**config.mk**
```make
export PLATFORM = asap7
export DESIGN_NAME = alu_exec_ctrl
export DESIGN_NICKNAME = d
export VERILOG_FILES = /design/src/rtl/alu_exec_ctrl.sv
export SDC_FILE = /design/constraint.sdc
export NUM_CORES = 1
export LEC_CHECK = 0
export BUFFER_PORTS_ARGS = -buffer_cell BUFx2_ASAP7_75t_R
export CORE_ASPECT_RATIO = 0.7
export CORE_UTILIZATION = 55
export CORNER = WC
export DETAILED_ROUTE_END_ITERATION = 10
export PLACE_DENSITY = 0.87
export REMOVE_ABC_BUFFERS = 1
export SYNTH_ARGS = -nofsm -noshare
export SYNTH_HDL_FRONTEND = slang
export SYNTH_SLANG_ARGS = --single-unit
```
**constraint.sdc**
```tcl
# times in ps, capacitances in fF
create_clock -name CLK -period 870 [get_ports CLK]
set_clock_uncertainty 20 [all_clocks]
set_input_delay 130.5 -clock CLK [delete_from_list [all_inputs] [get_ports CLK]]
set_output_delay 130.5 -clock CLK [all_outputs]
set_load 1 [all_outputs]
```
**src/rtl/alu_exec_ctrl.sv**
```systemverilog
// -----------------------------------------------------------------------------
// alu_exec_ctrl
//
// Purpose:
//   Multi-cycle execute-stage sequencer wrapped around an external 16-bit
//   two's-complement adder/subtractor. It collects operand A and then operand
//   B from a shared operand bus and drives the adder inputs. It captures the
//   adder sum and carry into ALU_OUT and the Z/N/C/V flags, then pulses
//   DONE (and RF_WE for result-producing ops) towards the main control FSM.
//
//   Sequence: IDLE -> GET_A -> GET_B -> EXEC -> WB -> IDLE
//
// Ports:
//   CLK, RST         clock (rising edge), asynchronous active-high reset
//   START, OP        start request and opcode, sampled only in IDLE
//                    (00 ADD, 01 SUB, 10 CMP, 11 PASS)
//   OPND, OPND_VALID shared operand bus and its valid qualifier
//   ADD_A/B/CTRL     drive to the adder (CTRL=1 selects subtract)
//   ADD_S, ADD_COUT  sum and carry returned by the adder
//   ALU_OUT          registered result
//   FLAG_Z/N/C/V     registered flags (C=1 means no borrow for SUB/CMP)
//   BUSY             high in every state except IDLE
//   DONE, RF_WE      one-cycle completion pulse / register-file write strobe
//   DBG_STATE        current FSM state, for observation only
//
// Operand handshake: OPND_VALID is a valid-only qualifier with no ready back.
// An operand is consumed on any rising edge where OPND_VALID=1 while the FSM
// sits in GET_A (operand A) or GET_B (operand B). Outside those states the
// bus is ignored. The producer keeps OPND_VALID low to stall, for as long as
// it needs.
// -----------------------------------------------------------------------------
module alu_exec_ctrl #(
  parameter int WIDTH = 16
) (
  input  logic             CLK,
  input  logic             RST,
  input  logic             START,
  input  logic [1:0]       OP,
  input  logic [WIDTH-1:0] OPND,
  input  logic             OPND_VALID,
  output logic [WIDTH-1:0] ADD_A,
  output logic [WIDTH-1:0] ADD_B,
  output logic             ADD_CTRL,
  input  logic [WIDTH-1:0] ADD_S,
  input  logic             ADD_COUT,
  output logic [WIDTH-1:0] ALU_OUT,
  output logic             FLAG_Z,
  output logic             FLAG_N,
  output logic             FLAG_C,
  output logic             FLAG_V,
  output logic             BUSY,
  output logic             DONE,
  output logic             RF_WE,
  output logic [2:0]       DBG_STATE
);

  typedef enum logic [2:0] {
    S_IDLE  = 3'd0,
    S_GET_A = 3'd1,
    S_GET_B = 3'd2,
    S_EXEC  = 3'd3,
    S_WB    = 3'd4
  } state_t;

  localparam logic [1:0] OP_ADD  = 2'b00;
  localparam logic [1:0] OP_SUB  = 2'b01;
  localparam logic [1:0] OP_CMP  = 2'b10;
  localparam logic [1:0] OP_PASS = 2'b11;

  state_t           r_state;
  logic [1:0]       r_op;
  logic [WIDTH-1:0] r_a;
  logic [WIDTH-1:0] r_b;
  logic [WIDTH-1:0] r_alu_out;
  logic             r_z;
  logic             r_n;
  logic             r_c;
  logic             r_v;
  logic             r_busy;
  logic             r_done;
  logic             r_rf_we;

  logic             w_is_sub;
  logic             w_a_msb;
  logic             w_b_msb;
  logic             w_s_msb;
  logic             w_v_add;
  logic             w_v_sub;
  logic             w_v;

  // The adder is driven straight from the operand/opcode registers. They only
  // change in IDLE/GET_A/GET_B, so A, B and CTRL are stable through EXEC and WB.
  assign w_is_sub = (r_op == OP_SUB) || (r_op == OP_CMP);
  assign ADD_A    = r_a;
  assign ADD_B    = (r_op == OP_PASS) ? '0 : r_b;
  assign ADD_CTRL = w_is_sub;

  // Overflow is judged on the true operands (B register, not the
  // possibly-inverted adder input). Adding like signs or subtracting unlike
  // signs overflows when the result sign differs from A.
  assign w_a_msb = r_a[WIDTH-1];
  assign w_b_msb = r_b[WIDTH-1];
  assign w_s_msb = ADD_S[WIDTH-1];
  assign w_v_add = (w_a_msb == w_b_msb) && (w_s_msb != w_a_msb);
  assign w_v_sub = (w_a_msb != w_b_msb) && (w_s_msb != w_a_msb);

  always_comb begin
    w_v = 1'b0;
    case (r_op)
      OP_ADD:          w_v = w_v_add;
      OP_SUB, OP_CMP:  w_v = w_v_sub;
      default:         w_v = 1'b0;
    endcase
  end

  always_ff @(posedge CLK or posedge RST) begin
    if (RST) begin
      r_state   <= S_IDLE;
      r_op      <= 2'b00;
      r_a       <= '0;
      r_b       <= '0;
      r_alu_out <= '0;
      r_z       <= 1'b0;
      r_n       <= 1'b0;
      r_c       <= 1'b0;
      r_v       <= 1'b0;
      r_busy    <= 1'b0;
      r_done    <= 1'b0;
      r_rf_we   <= 1'b0;
    end else begin
      // DONE and RF_WE are single-cycle pulses; they are set only on EXEC exit.
      r_done  <= 1'b0;
      r_rf_we <= 1'b0;
      case (r_state)
        S_IDLE: begin
          if (START) begin
            r_op    <= OP;
            r_busy  <= 1'b1;
            r_state <= S_GET_A;
          end
        end
        S_GET_A: begin
          if (OPND_VALID) begin
            r_a     <= OPND;
            r_state <= S_GET_B;
          end
        end
        S_GET_B: begin
          if (OPND_VALID) begin
            r_b     <= OPND;
            r_state <= S_EXEC;
          end
        end
        S_EXEC: begin
          // CMP only updates flags; the previous result stays visible.
          if (r_op != OP_CMP) begin
            r_alu_out <= ADD_S;
          end
          r_z     <= (ADD_S == '0);
          r_n     <= w_s_msb;
          r_c     <= (r_op == OP_PASS) ? 1'b0 : ADD_COUT;
          r_v     <= w_v;
          r_done  <= 1'b1;
          r_rf_we <= (r_op != OP_CMP);
          r_state <= S_WB;
        end
        S_WB: begin
          r_busy  <= 1'b0;
          r_state <= S_IDLE;
        end
        default: begin
          r_busy  <= 1'b0;
          r_state <= S_IDLE;
        end
      endcase
    end
  end

  assign ALU_OUT   = r_alu_out;
  assign FLAG_Z    = r_z;
  assign FLAG_N    = r_n;
  assign FLAG_C    = r_c;
  assign FLAG_V    = r_v;
  assign BUSY      = r_busy;
  assign DONE      = r_done;
  assign RF_WE     = r_rf_we;
  assign DBG_STATE = r_state;

endmodule

```
**asap7_excerpts/config.mk**
```make
# Excerpt of asap7/config.mk
# The design's config.mk overrides what is set with ?=.
export DONT_USE_CELLS          = *x1p*_ASAP7* *xp*_ASAP7*
export DONT_USE_CELLS          += SDF* ICG*
export PLACE_DENSITY ?= 0.60
export MIN_ROUTING_LAYER       ?= M2
export MIN_CLK_ROUTING_LAYER   ?= M4
export MAX_ROUTING_LAYER       ?= M7
```
**asap7_excerpts/tech.lef**
```lef
# Excerpt of asap7/lef/asap7_tech_1x_201209.lef
LAYER M2
  TYPE ROUTING ;
  DIRECTION HORIZONTAL ;
  WIDTH 0.018 ;
  PITCH 0.045 0.036 ;
END M2
LAYER M3
  TYPE ROUTING ;
  DIRECTION VERTICAL ;
  PITCH 0.036 ;
  WIDTH 0.018 ;
END M3
LAYER M4
  TYPE ROUTING ;
  DIRECTION HORIZONTAL ;
  PITCH 0.048 ;
  WIDTH 0.024 ;
END M4
LAYER M5
  TYPE ROUTING ;
  DIRECTION VERTICAL ;
  PITCH 0.048 ;
  WIDTH 0.024 ;
END M5
LAYER M6
  TYPE ROUTING ;
  DIRECTION HORIZONTAL ;
  PITCH 0.064 ;
  WIDTH 0.032 ;
END M6
LAYER M7
  TYPE ROUTING ;
  DIRECTION VERTICAL ;
  PITCH 0.064 ;
  WIDTH 0.032 ;
  TYPE ROUTING ;
  DIRECTION VERTICAL ;
END M7
# Excerpt of asap7/lef/asap7sc7p5t_28_R_1x_220121a.lef
SITE asap7sc7p5t
  CLASS CORE ;
  SIZE 0.054 BY 0.270 ;
END asap7sc7p5t
```
**asap7_excerpts/setRC.tcl**
```tcl
# Excerpt of asap7/setRC.tcl
# kohm/um and fF/um, for estimates until the routed wires are extracted.
set_layer_rc -layer M2 -resistance 4.62311E-02 -capacitance 1.84542E-01
set_layer_rc -layer M3 -resistance 3.63251E-02 -capacitance 1.53955E-01
set_layer_rc -layer M4 -resistance 2.03083E-02 -capacitance 1.89434E-01
set_layer_rc -layer M5 -resistance 1.93005E-02 -capacitance 1.71593E-01
set_layer_rc -layer M6 -resistance 1.18619E-02 -capacitance 1.76146E-01
set_layer_rc -layer M7 -resistance 1.25311E-02 -capacitance 1.47030E-01
set_wire_rc -signal -resistance 3.23151E-02 -capacitance 1.73323E-01
set_wire_rc -clock -resistance 5.13971E-02 -capacitance 1.44549E-01
```
**asap7_excerpts/cells.lib**
```liberty
/* Parts of the Liberty data used for synthesis and timing (excerpt, values as in the source). It
   holds, for a selection of cell families, the type with the most total area after synthesis of run
   1. It also covers part of the worst setup path after layout of run 1. Some of that path's arcs
   have their delay table, with only the index points near the path's slews and loads. The other
   tables are samples, cut to their first index points. Units and nominal conditions, the same in
   each file, are given once. Everything else is left out. */
/* asap7/lib/NLDM/asap7sc7p5t_INVBUF_RVT_SS_nldm_220122.lib.gz */
library (asap7sc7p5t_INVBUF_RVT_SS_nldm_211120) {
  delay_model : table_lookup;
  capacitive_load_unit (1,ff);
  leakage_power_unit : "1pW";
  time_unit : "1ps";
  voltage_unit : "1V";
  nom_temperature : 100;
  nom_voltage : 0.63;
  operating_conditions (PVT_0P63V_100C) {
    process : 1;
    temperature : 100;
    voltage : 0.63;
  }
  lu_table_template (delay_template_7x7_x1) {
    variable_1 : input_net_transition;
    variable_2 : total_output_net_capacitance;
  }
  cell (BUFx2_ASAP7_75t_R) {
    area : 0.0729;
    pin (Y) {
      direction : output;
      function : "A";
      max_capacitance : 92.16;
      timing () {
        related_pin : "A";
        timing_sense : positive_unate;
        timing_type : combinational;
        cell_rise (delay_template_7x7_x1) {
          index_1 ("20, 40");
          index_2 ("5.76, 11.52, 23.04");
          values ( \
            "44.8399, 63.53, 100.531", \
            "51.6744, 70.2806, 107.291" \
          );
        }
        cell_fall (delay_template_7x7_x1) {
          index_1 ("40, 80, 160");
          index_2 ("1.44, 2.88");
          values ( \
            "39.9892, 44.6455", \
            "51.0861, 56.051", \
            "65.5947, 71.0918" \
          );
        }
      }
    }
    pin (A) {
      direction : input;
      capacitance : 0.5065;
    }
  }
}
/* asap7/lib/NLDM/asap7sc7p5t_OA_RVT_SS_nldm_211120.lib.gz */
library (asap7sc7p5t_OA_RVT_SS_nldm_211120) {
  cell (OA21x2_ASAP7_75t_R) {
    area : 0.10206;
    leakage_power () {
      value : 2495.68;
    }
    pin (Y) {
      direction : output;
      function : "(A1 * B) + (A2 * B)";
      max_capacitance : 92.16;
    }
    pin (A1) {
      direction : input;
      capacitance : 0.513005;
    }
    pin (A2) {
      direction : input;
      capacitance : 0.542924;
    }
    pin (B) {
      direction : input;
      capacitance : 0.531608;
    }
  }
}
/* asap7/lib/NLDM/asap7sc7p5t_SEQ_RVT_SS_nldm_220123.lib */
library (asap7sc7p5t_SEQ_RVT_SS_nldm_220123) {
  lu_table_template (delay_template_7x7) {
    variable_1 : input_net_transition;
    variable_2 : total_output_net_capacitance;
  }
  power_lut_template (passive_power_template_7x1) {
    variable_1 : input_transition_time;
  }
  cell (DFFASRHQNx1_ASAP7_75t_R) {
    area : 0.37908;
    leakage_power () {
      value : 4004.39;
    }
    pin (QN) {
      direction : output;
      function : "IQN";
      max_capacitance : 46.08;
      timing () {
        related_pin : "CLK";
        timing_sense : non_unate;
        timing_type : rising_edge;
        cell_fall (delay_template_7x7) {
          index_1 ("20, 40, 80");
          index_2 ("2.88, 5.76, 11.52");
          values ( \
            "109.433, 129.978, 162.66", \
            "116.347, 136.878, 169.595", \
            "127.4, 147.952, 180.674" \
          );
        }
      }
    }
    pin (CLK) {
      direction : input;
      capacitance : 0.433982;
      internal_power () {
        when : "(!D * !RESETN * !SETN * !QN)";
        rise_power (passive_power_template_7x1) {
          index_1 ("5, 10, 20");
          values ( \
            "0.212268, 0.210696, 0.208206" \
          );
        }
      }
    }
    pin (D) {
      direction : input;
      capacitance : 0.527811;
    }
    pin (RESETN) {
      direction : input;
      capacitance : 0.704025;
    }
    pin (SETN) {
      direction : input;
      capacitance : 1.02641;
    }
    ff (IQN,IQNN) {
      clear : "!SETN";
      clocked_on : "CLK";
      next_state : "!D";
      preset : "!RESETN";
    }
  }
}
/* asap7/lib/NLDM/asap7sc7p5t_SIMPLE_RVT_SS_nldm_211120.lib.gz */
library (asap7sc7p5t_SIMPLE_RVT_SS_nldm_211120) {
  lu_table_template (delay_template_7x7_x1) {
    variable_1 : input_net_transition;
    variable_2 : total_output_net_capacitance;
  }
  cell (NAND2x1_ASAP7_75t_R) {
    area : 0.08748;
    leakage_power () {
      value : 1019.9;
    }
    pin (Y) {
      direction : output;
      function : "(!A) + (!B)";
      max_capacitance : 46.08;
    }
    pin (A) {
      direction : input;
      capacitance : 0.924899;
    }
    pin (B) {
      direction : input;
      capacitance : 0.924444;
    }
  }
  cell (NOR2x1_ASAP7_75t_R) {
    area : 0.08748;
    pin (Y) {
      direction : output;
      function : "(!A * !B)";
      max_capacitance : 46.08;
      timing () {
        related_pin : "A";
        timing_sense : negative_unate;
        timing_type : combinational;
        cell_rise (delay_template_7x7_x1) {
          index_1 ("40, 80, 160");
          index_2 ("0.72, 1.44, 2.88");
          values ( \
            "22.2957, 27.9085, 37.6717", \
            "26.8562, 33.9783, 45.6601", \
            "31.4828, 40.9986, 56.349" \
          );
        }
      }
      timing () {
        related_pin : "B";
        timing_sense : negative_unate;
        timing_type : combinational;
        cell_fall (delay_template_7x7_x1) {
          index_1 ("80, 160");
          index_2 ("0.72, 1.44");
          values ( \
            "27.8939, 35.2207", \
            "38.4387, 48.4326" \
          );
        }
      }
    }
    pin (A) {
      direction : input;
      capacitance : 0.940205;
    }
    pin (B) {
      direction : input;
      capacitance : 0.955654;
    }
  }
}
```
Cells and area after synthesis of run 1, for the excerpt's cell types
{"cell": "DFFASRHQNx1", "count": 60, "total_area_um2": 22.745}
{"cell": "OA21x2", "count": 52, "total_area_um2": 5.307}
{"cell": "NAND2x1", "count": 37, "total_area_um2": 3.237}
{"cell": "NOR2x1", "count": 18, "total_area_um2": 1.575}
{"cell": "BUFx2", "count": 4, "total_area_um2": 0.292}
{"cell": "types not in the excerpt (17)", "count": 98, "total_area_um2": 7.261}
{"cell": "all cells", "count": 269, "total_area_um2": 40.416}

Cell delays on the worst setup path of the routed design of run 1
Extracted parasitics: loads include the wires, and delays are computed at the effective capacitance, not at the whole load.
{"block": "layout_path_start", "path_type": "register to output", "launch_clk_at_ps": 89.5}
{"cell": "DFFASRHQNx1", "pins": "CLK -> QN", "edge_in_out": "rise -> fall", "wire_delay_in_ps": 0.0, "in_slew_ps": 42.0, "fanout": 4, "output_load_fF": 3.82, "arc_delay_ps": 123.5, "t_out_ps": 213.0}
{"cell": "NOR2x1", "pins": "A -> Y", "edge_in_out": "fall -> rise", "wire_delay_in_ps": 0.2, "in_slew_ps": 70.7, "fanout": 1, "output_load_fF": 0.56, "arc_delay_ps": 24.2, "t_out_ps": 237.4}
{"cell": "BUFx2", "pins": "A -> Y", "edge_in_out": "rise -> rise", "wire_delay_in_ps": 0.0, "in_slew_ps": 29.4, "fanout": 18, "output_load_fF": 20.12, "arc_delay_ps": 92.2, "t_out_ps": 329.6}
{"cell": "NOR2x1", "pins": "B -> Y", "edge_in_out": "rise -> fall", "wire_delay_in_ps": 4.4, "in_slew_ps": 157.6, "fanout": 1, "output_load_fF": 0.85, "arc_delay_ps": 39.8, "t_out_ps": 373.9}
{"cell": "BUFx2", "pins": "A -> Y", "edge_in_out": "fall -> fall", "wire_delay_in_ps": 0.1, "in_slew_ps": 40.6, "fanout": 1, "output_load_fF": 1.18, "arc_delay_ps": 39.3, "t_out_ps": 413.3}
{"block": "layout_capture", "t_arrival_ps": 413.4, "required_ps": 719.5, "path_slack_ps": 306.1}

==> flow_metrics.py, run 1 <==
metrics = {
    "grt": {
        "grt_overflow": 0,
        "grt_max_degree": 40,
        "grt_pass1_wl_um": 1260,
        "grt_use_total_pct": 8.77,
        "grt_pass1_vias": 2746,
    },
    "synth": {
        "syn-cell-area_um2": 40.4,
        "synth_seq_area_share_pct": 56.3,
        "ys_ff_latch": 60,
        "yosys_warnings": 1,
        "avgSynthCellArea_um2": 0.150,
        "synth.distinct_cells": 22,
        "syn_inst": 269,
    },
    "pwr": {
        "cellPowerDensity_mw_per_mm2": 6120,
        "p_switching_w": 0.000109,
        "leakagePower_nw": 464,
        "irDropWorstVdd_mv": 2.19,
        "p_sw_share_pct": 34.1,
        "pwr-share-clk_pct": 12.2,
        "p_int_w": 0.000210,
        "power_frac_comb_pct": 47.3,
        "total_power_w": 0.000319,
        "seq_power_share_pct": 40.5,
    },
    "worst_hold_path": {
        "holdCritPathClass": "in -> async",
    },
    "clock_tree": {
        "cts_max_level": 3,
        "path_clk_slew_ps": 46,
        "cts_resized": 0,
        "numCtsBuffers": 9,
        "ctsHoldBuffers": 0,
        "cts.sinks": 60,
        "cts_buffer_depth": 2,
        "clock_latency_ps": 91,
        "clock-root-buffer": "BUFx2",
        "tritoncts": "done",
        "postCtsSetupRepairBufs": 0,
    },
    "layout": {
        "fin_area_um2": 52.1,
        "area_growth_pct": 28.9,
        "antenna_cells": 0,
        "final_net_count": 468,
        "fillerInstances": 396,
        "drive_gt1_share_pct": 41.7,
        "fin_cells": 484,
    },
    "timing": {
        "max_slew_margin_pct": 18.6,
        "fmax_mhz": 1770,
        "worstMarginPinSlew_ps": 261,
        "slew_viol_final": 0,
        "setup_viol": 0,
        "rsz0062_at_grt": "no",
        "hold_violations": 0,
        "hold_slack_ps": 31.1,
        "fin_crit_ps": 564,
        "fin_tns_setup_ps": 0,
        "post-route-period-util_pct": 64.8,
    },
    "worst_setup_path": {
        "worst_setup_path_end_kind": "primary output",
        "startpoint": "r_op[1]$_DFFE_PP0P_",
        "crit_chain": "NOR2x1 > BUFx2 > NOR2x1 > BUFx2",
        "critPathTopFamily": "buffers and inverters",
        "worstSetupPathType": "reg -> out",
        "worstReg2RegStart": "DBG_STATE[0]$_DFFE_PP0P_",
        "worstSetupStartpointType": "register",
        "crit_path_max_fanout": 18,
        "crit_slowest_cell": "DFFASRHQNx1",
        "critPathBufInv": 2,
        "critPathRequiredTime_ps": 720,
        "max_stage_delay_ps": 123,
        "critPathArrivalTime_ps": 413,
    },
    "die": {
        "die_y_um": 9.17,
        "coreArea_um2": 71.6,
        "io_pins": 98,
        "design.die.area_um2": 112,
        "start_util_pct": 56.4,
        "die_x_um": 12.2,
        "num_rows": 26,
    },
    "detailed_routing": {
        "drtPass1Iterations": 2,
        "via_per_inst": 6.08,
        "vias": 2944,
        "drt_wl_total_um": 777,
        "drtIter0Drc": 69,
        "antenna_left": 0,
        "drc_errors": 0,
        "wire_per_inst_um": 1.61,
    },
    "job": {
        "cap_violations": 0,
    },
    "placement": {
        "post-place-cells": 470,
        "gp_congestion": 0.571,
        "dp_hpwl_um": 584,
        "place_area_um2": 50.8,
        "io_buffer_count": 97,
    },
    "run_status": {
        "status": "finished, final reports clean",
    },
}
worst register-to-register path, stage by stage (launching register included):
cell,delay [ps]
DFFASRHQNx1,129
NAND2x1,29
OR3x1,47
BUFx2,91
NAND2x1,58
OA21x2,39
final timing paths:
kind                                    endpoint  slack (ps)  cells past startpoint
min reg2reg                   FLAG_C$_DFFE_PP0P_          63                      1
min                        ADD_A[13]$_DFFE_PP0P_          31                      2
min in group CLK            ADD_A[1]$_DFFE_PP0P_          46                      2
max reg2reg                   r_b[8]$_DFFE_PP0P_         429                      5
max in group asynchronous  ADD_A[15]$_DFFE_PP0P_         590                      3
max                                    ADD_B[11]         306                      4
cells by family after synthesis:
logic type             Yosys count  synth area share, %
AND/OR/NAND/NOR                 85                 18.8
flip-flops                      60                 56.3
buffers and inverters           60                 8.12
AO/OA/AOI/OAI                   59                 15.1
XOR/XNOR                         4                 1.59
other                            1                0.108
synthesized netlist by cell type:
library cell  count  area [um2]
AND2x2            2       0.175
AO21x1            1      0.0875
BUFx2             4       0.292
BUFx3             4       0.350
BUFx6f            3       0.437
DFFASRHQNx1      60        22.7
INVx1            47        2.06
INVx2             1      0.0583
INVx4             1      0.0875
NAND2x1          37        3.24
NOR2x1           18        1.57
NOR2x2            1       0.146
OA211x2           2       0.233
OA21x2           52        5.31
OAI21x1           4       0.467
OR3x1            20        1.75
OR3x2             1       0.102
OR4x1             5       0.510
OR5x1             1       0.117
TIEHIx1           1      0.0437
XNOR2x2           2       0.321
XOR2x2            2       0.321
metrics by stage:
| stage | util (%) | worst slack (ps) |
|---|---|---|
| after floorplan | - | 407 |
| after global placement | 70.9 | 412 |
| after detailed placement | 70.9 | 407 |
| after CTS | 72.7 | 300 |
| after global routing | 72.7 | 282 |
| final | 72.7 | 306 |
cells in the final DEF (no fill, tap or decap), types with 4 or more instances in the layout:
cell type and instances:
OAI21x1 4, BUFx2 112, OA21x2 52, TIEHIx1 60, OR4x1 5, INVx1 46
NAND2x1 37, NOR2x1 18, OR3x1 20, DFFASRHQNx1 60
final cells by class:
class                   count  area (um2)  share of cell area, %
flip-flops and latches     60        22.7                   43.6
multi-input cells         148        14.3                   27.5
repair buffers            101        7.36                   14.1
tie cells                  60        2.62                   5.04
inverters                  49        2.23                   4.28
well taps                  52        1.52                   2.91
clock buffers              13        1.21                   2.32
clock inverters             1      0.0729                  0.140
power groups by stage:
stage	sequential, W	combinational [W]	clock, W
global placement	0.000130	0.000150	0
CTS	0.000129	0.000152	0.0000391
global route	0.000131	0.000160	0.0000415
detailed placement	0.000131	0.000152	0
floorplan	0.000128	0.000103	0
finish	0.000129	0.000151	0.0000388
state kept, by name, indices dropped and copies added (netlist names), 2 cells and up:
register / flops
r_b: 16
r_op: 2
ALU_OUT: 16
DBG_STATE: 3
ADD_A: 16
metal layers:
metal	up-vias	wire length [um]	global-route usage [%]
M1	1102	-	-
M2	1570	265	18.9
M3	201	369	16.0
M4	71	87	4.36
M5	0	54	4.27
M6	0	0	0
M7	-	0	0
Note: power is estimated with default switching activity, not from simulation.
==> run 2, diff against run 1 <==
- CORE_UTILIZATION: 55 -> 47
- PLACE_DENSITY: 0.87 -> 0.79
- clock period: 870 -> 490 ps (I/O delays scaled with it)
==> run 2 against run 1 <==
Compared with the run above: worst hold slack lost 26 ps; worst setup slack lost 290 ps; clock power grew 130%; clock-buffer cell count grew 2; die area grew 14%; non-clock buffer count grew 19; sequential cell count is the same; register-to-register slack lost 350 ps; cell count grew 5.0%; utilization shrank 7.7 points; sequential power grew 78%; critical endpoint is now ADD_B[12]; largest cell class unchanged; highest routed layer unchanged.
==> flow_metrics.py, run 2 (same netlist as run 1, synthesis figures left out) <==
metrics = {
    "run_status": {
        "status": "finished, final reports clean",
    },
    "clock_tree": {
        "cts.sinks": 60,
        "clock-root-buffer": "BUFx4",
        "path_clk_slew_ps": 30,
        "numCtsBuffers": 9,
        "clock_latency_ps": 87,
        "cts_max_level": 3,
        "cts_buffer_depth": 2,
        "tritoncts": "done",
    },
    "timing": {
        "fin_crit_ps": 469,
        "worstMarginPinSlew_ps": 166,
        "max_slew_margin_pct": 48.1,
        "fmax_mhz": 2130,
        "slew_viol_final": 0,
        "rsz0062_at_grt": "no",
        "post-route-period-util_pct": 95.8,
        "hold_slack_ps": 5.50,
        "fin_tns_setup_ps": 0,
        "hold_violations": 0,
        "setup_viol": 0,
    },
    "worst_setup_path": {
        "crit_chain": "NOR2x1 > BUFx4f > NOR2x1 > BUFx2",
        "crit_slowest_cell": "DFFASRHQNx1",
        "cp.depth": 4,
        "critPathRequiredTime_ps": 397,
        "critPathTopFamily": "flip-flops",
        "critPathArrivalTime_ps": 376,
        "ff2ff_path_depth": 5,
        "crit_path_max_fanout": 17,
        "worstSetupPathType": "reg -> out",
        "max_stage_delay_ps": 120,
        "critPathBufInv": 2,
        "rrSetupSlack_ps": 82,
        "worstSetupStartpointType": "register",
        "cpMostUsedCell": "NOR2x1",
        "worst_setup_path_end_kind": "primary output",
    },
    "pwr": {
        "leakagePower_nw": 496,
        "irDropWorstVdd_mv": 4.20,
        "cellPowerDensity_mw_per_mm2": 10900,
    },
    "detailed_routing": {
        "drtIter0Drc": 74,
        "dr_wl_m3_um": 400,
        "m2Wirelength_um": 289,
        "via_per_inst": 5.98,
        "topRoutingLayerUsed": "M5",
        "vias": 3036,
        "antenna_left": 0,
        "wl_m4_um": 80,
        "wire_per_inst_um": 1.64,
        "drt_wl_total_um": 831,
        "drtPass1Iterations": 4,
        "drc_errors": 0,
    },
    "layout": {
        "area_growth_pct": 34.1,
        "final_net_count": 487,
        "layout_commonest_cell": "BUFx2",
        "antenna_cells": 0,
        "drive_gt1_share_pct": 44.2,
        "layout_common_cells": "119 x BUFx2, 60 x DFFASRHQNx1, 60 x TIEHIx1",
    },
    "grt": {
        "grt_pass1_wl_um": 1350,
        "grt_pass1_vias": 2881,
        "grt_overflow": 0,
        "grt_use_total_pct": 8.26,
        "grt_max_degree": 39,
    },
    "die": {
        "num_rows": 28,
        "coreArea_um2": 83.3,
        "start_util_pct": 48.5,
        "design.die.area_um2": 128,
        "die_y_um": 9.76,
        "die_x_um": 13.1,
        "io_pins": 98,
    },
    "placement": {
        "gp_congestion": 0.520,
        "io_buffer_count": 97,
        "dp_hpwl_um": 627,
    },
    "job": {
        "cap_violations": 0,
    },
    "worst_hold_path": {
        "holdCritPathClass": "in -> async",
    },
}
[run 2: what timing repair did]
action	in CTS	in global routing
setup endpoints to repair	0	14
setup buffers	0	0
hold buffers	16	2
hold endpoints to repair	26	4
gates resized for setup	0	2
[run 2: metrics by stage]
step / utilization (%) / worst slack [ps] / cells / total power (W) / instance area [um2]
after floorplan: - / 27.2 / 317 / 0.000411 / 41.9
after global placement: 61.4 / 98.9 / 475 / 0.000499 / 51.1
after detailed placement: 61.4 / 90.9 / 475 / 0.000504 / 51.1
after CTS: 64.9 / 6.30 / 506 / 0.000592 / 54.0
after global routing: 65.1 / 4.51 / 508 / 0.000611 / 54.2
final: 65.1 / 20.6 / 508 / 0.000589 / 54.2
[run 2: final timing paths]
check / from / endpoint
min in group CLK: ADD_S[15] / FLAG_N$_DFFE_PP0P_
setup reg to reg: DBG_STATE[2]$_DFFE_PP0P_ / ALU_OUT[12]$_DFFE_PP0P_
hold reg to reg: FLAG_V$_DFFE_PP0P_ / FLAG_V$_DFFE_PP0P_
hold / removal: RST / DONE$_DFF_PP0_
max in group asynchronous: RST / r_b[1]$_DFFE_PP0P_
setup / recovery: r_op[0]$_DFFE_PP0P_ / ADD_B[12]
[run 2: final cells by class]
cell class	count	area (um2)
Timing Repair Buffer	120	8.86
Multi-Input combinational cell	148	14.3
Clock buffer	15	1.75
Sequential cell	60	22.7
Tap cell	56	1.63
Inverter	49	2.23
Fill cell	458	29.1
Tie cell	60	2.62
[run 2: power by group]
group	internal [W]	switching, W	leakage [nW]
combinational	0.000151	0.000121	309
sequential	0.000193	0.0000367	157
clock	0.0000503	0.0000371	30.4
total	0.000394	0.000195	496
[run 2: per-layer routing]
layer,up-vias,global-route usage (%)
M7,-,0
M6,0,0
M5,0,4.20
M4,81,3.42
M3,206,15.7
M2,1608,17.4
M1,1141,-
==> run 3, diff against run 2 <==
--- a/config.mk
+++ b/config.mk
@@ -11,4 +11,5 @@
 export CORNER = WC
 export DETAILED_ROUTE_END_ITERATION = 10
+export GPL_TIMING_DRIVEN = 0
 export PLACE_DENSITY = 0.79
 export REMOVE_ABC_BUFFERS = 1
--- a/constraint.sdc
+++ b/constraint.sdc
@@ -4,3 +4,3 @@
 set_input_delay 73.5 -clock CLK [delete_from_list [all_inputs] [get_ports CLK]]
 set_output_delay 73.5 -clock CLK [all_outputs]
-set_load 1 [all_outputs]
+set_load 0.5 [all_outputs]
==> run 3 against run 2 <==
Compared with the run above: worst hold slack gained 1.7 ps; non-clock buffer count rose by 8; highest routed layer unchanged; wire length is 1.2% lower; total power is 1.6% lower; via count is 1.1% higher.
==> flow_metrics.py, run 3 (same netlist as run 1, synthesis figures left out) <==
metrics = {
    "worst_setup_path": {
        "critPathArrivalTime_ps": 505,
        "worst_setup_path_end_kind": "register",
        "worstSetupPathType": "reg -> reg",
        "ff2ff_path_depth": 7,
        "crit_path_max_fanout": 9,
        "worstReg2RegStart": "DBG_STATE[1]$_DFFE_PP0P_",
        "reg2reg_to": "ADD_A[5]$_DFFE_PP0P_",
        "worstSetupStartpointType": "register",
        "critPathRequiredTime_ps": 530,
        "rrSetupSlack_ps": 25,
    },
    "layout": {
        "area_growth_pct": 37.6,
        "antenna_cells": 0,
        "fillerInstances": 443,
        "layout_common_cells": "120 x BUFx2, 60 x DFFASRHQNx1, 60 x TIEHIx1",
        "multi_input_area_um2": 14.4,
        "layout_commonest_cell": "BUFx2",
        "final_core_util_pct": 66.8,
        "drive_gt1_share_pct": 45.6,
        "layout.area.seq_um2": 22.7,
        "final_net_count": 495,
    },
    "job": {
        "cap_violations": 0,
    },
    "grt": {
        "grt_pass1_vias": 2900,
        "grt_use_total_pct": 8.13,
        "grt_overflow": 0,
        "grt_max_degree": 32,
        "grt_pass1_wl_um": 1320,
    },
    "worst_hold_path": {
        "whs_path_depth": 4,
        "hold_start": "ADD_COUT",
        "holdCritPathClass": "in -> reg",
        "hold_end": "FLAG_C$_DFFE_PP0P_",
    },
    "timing": {
        "rsz0062_at_grt": "no",
        "post-route-period-util_pct": 95.0,
        "max_slew_margin_pct": 55.8,
        "fin_crit_ps": 465,
        "slew_viol_final": 0,
        "setup_viol": 0,
        "hold_violations": 0,
        "worstMarginPinSlew_ps": 141,
        "fmax_mhz": 2150,
    },
    "detailed_routing": {
        "drtPass1Iterations": 4,
        "antenna_left": 0,
        "m2Wirelength_um": 291,
        "wire_per_inst_um": 1.59,
        "drc_errors": 0,
        "drtIter0Drc": 49,
        "vias": 3069,
        "via_per_inst": 5.94,
        "wl_m4_um": 72,
        "dr_wl_m3_um": 393,
        "drt_wl_total_um": 821,
    },
    "clock_tree": {
        "tritoncts": "done",
        "path_clk_slew_ps": 33,
        "cts.sinks": 60,
        "cts_max_level": 3,
        "clock_latency_ps": 88,
        "clock-root-buffer": "BUFx4",
        "numCtsBuffers": 9,
        "cts_buffer_depth": 2,
    },
    "pwr": {
        "p_switching_w": 0.000190,
        "seq_power_share_pct": 39.6,
        "irDropWorstVdd_mv": 4.26,
        "pwr-share-clk_pct": 14.0,
        "p_int_w": 0.000389,
        "total_power_w": 0.000580,
        "leakagePower_nw": 528,
        "p_sw_share_pct": 32.8,
        "cellPowerDensity_mw_per_mm2": 10400,
        "power_frac_comb_pct": 46.4,
    },
    "die": {
        "num_rows": 28,
        "coreArea_um2": 83.3,
        "die_x_um": 13.1,
        "design.die.area_um2": 128,
        "io_pins": 98,
        "start_util_pct": 48.5,
        "die_y_um": 9.76,
    },
    "placement": {
        "io_buffer_count": 97,
        "gp_congestion": 0.535,
        "dp_hpwl_um": 606,
    },
    "run_status": {
        "status": "finished, final reports clean",
    },
}
## run 3: changes by cell type in the layout (fill, tap and decap cells not counted), sizes merged
| cell | delta |
|---|---|
| INV | +5 |
| BUF | +4 |
## run 3: power by group through the flow
stage / Clock, W / Combinational [W] / Sequential [W]
3_3_place_gp: 0 / 0.000257 / 0.000231
3_5_place_dp: 0 / 0.000266 / 0.000232
4_1_cts: 0.0000824 / 0.000272 / 0.000230
2_1_floorplan: 0 / 0.000172 / 0.000228
5_1_grt: 0.0000862 / 0.000285 / 0.000233
6_report: 0.0000809 / 0.000269 / 0.000230
## run 3: routing by layer
layer	vias to the layer above	global-route usage (%)	part of all wire, %
M2	1642	17.4	35
M7	-	0	0
M5	0	4.23	7.8
M1	1158	-	-
M6	0	0	0
M3	195	15.3	48
M4	74	3.23	8.8
## run 3: worst max path at each step
stage	from	to	slack, ps	cells past startpoint
final	DBG_STATE[1]$_DFFE_PP0P_	ADD_A[5]$_DFFE_PP0P_	25	7
after global routing	DBG_STATE[1]$_DFFE_PP0P_	ADD_A[5]$_DFFE_PP0P_	12	7
after CTS	DBG_STATE[1]$_DFFE_PP0P_	ADD_A[5]$_DFFE_PP0P_	28	7
after detailed placement	r_op[0]$_DFFE_PP0P_	ADD_B[15]	22	3
after global placement	DBG_STATE[2]$_DFFE_PP0P_	r_b[14]$_DFFE_PP0P_	-30	3
after floorplan	DBG_STATE[2]$_DFFE_PP0P_	r_b[0]$_DFFE_PP0P_	27	3
## run 3: timing repair
item	4_1_cts	5_1_grt
hold buffers	19	1
resized for setup	1	0
endpoints found under the setup margin	16	0
setup buffers	3	0
hold endpoints to repair	57	1
## run 3: final cells by class
cell class | count | share of cell area, %
clock inverter | 5 | 0.761
tie | 60 | 4.72
clock buffer | 11 | 2.15
multi-input combinational | 148 | 25.9
timing repair buffer | 128 | 18.6
inverter | 49 | 4.01
tap | 56 | 2.94
sequential | 60 | 40.9
## run 3: metrics by stage
stage	setup TNS, ps	std cells	area (um2)	setup slack [ps]	hold WS (ps)
finish	0	517	55.6	24.6	7.19
global route	0	517	55.6	12.3	2.71
floorplan	0	317	41.9	27.2	59.0
CTS	0	516	55.5	28.2	3.81
global placement	-706	470	50.6	-30.5	62.3
detailed placement	0	478	52.2	21.8	64.0
## run 3: worst max-delay path, cell delays in order (launching register included)
cell and delay, ps:
DFFASRHQNx1 114, NAND2x1 29, OR3x1 90, BUFx6f 55
BUFx6f 36, BUFx6f 34, NAND2x1 18, OA21x2 34
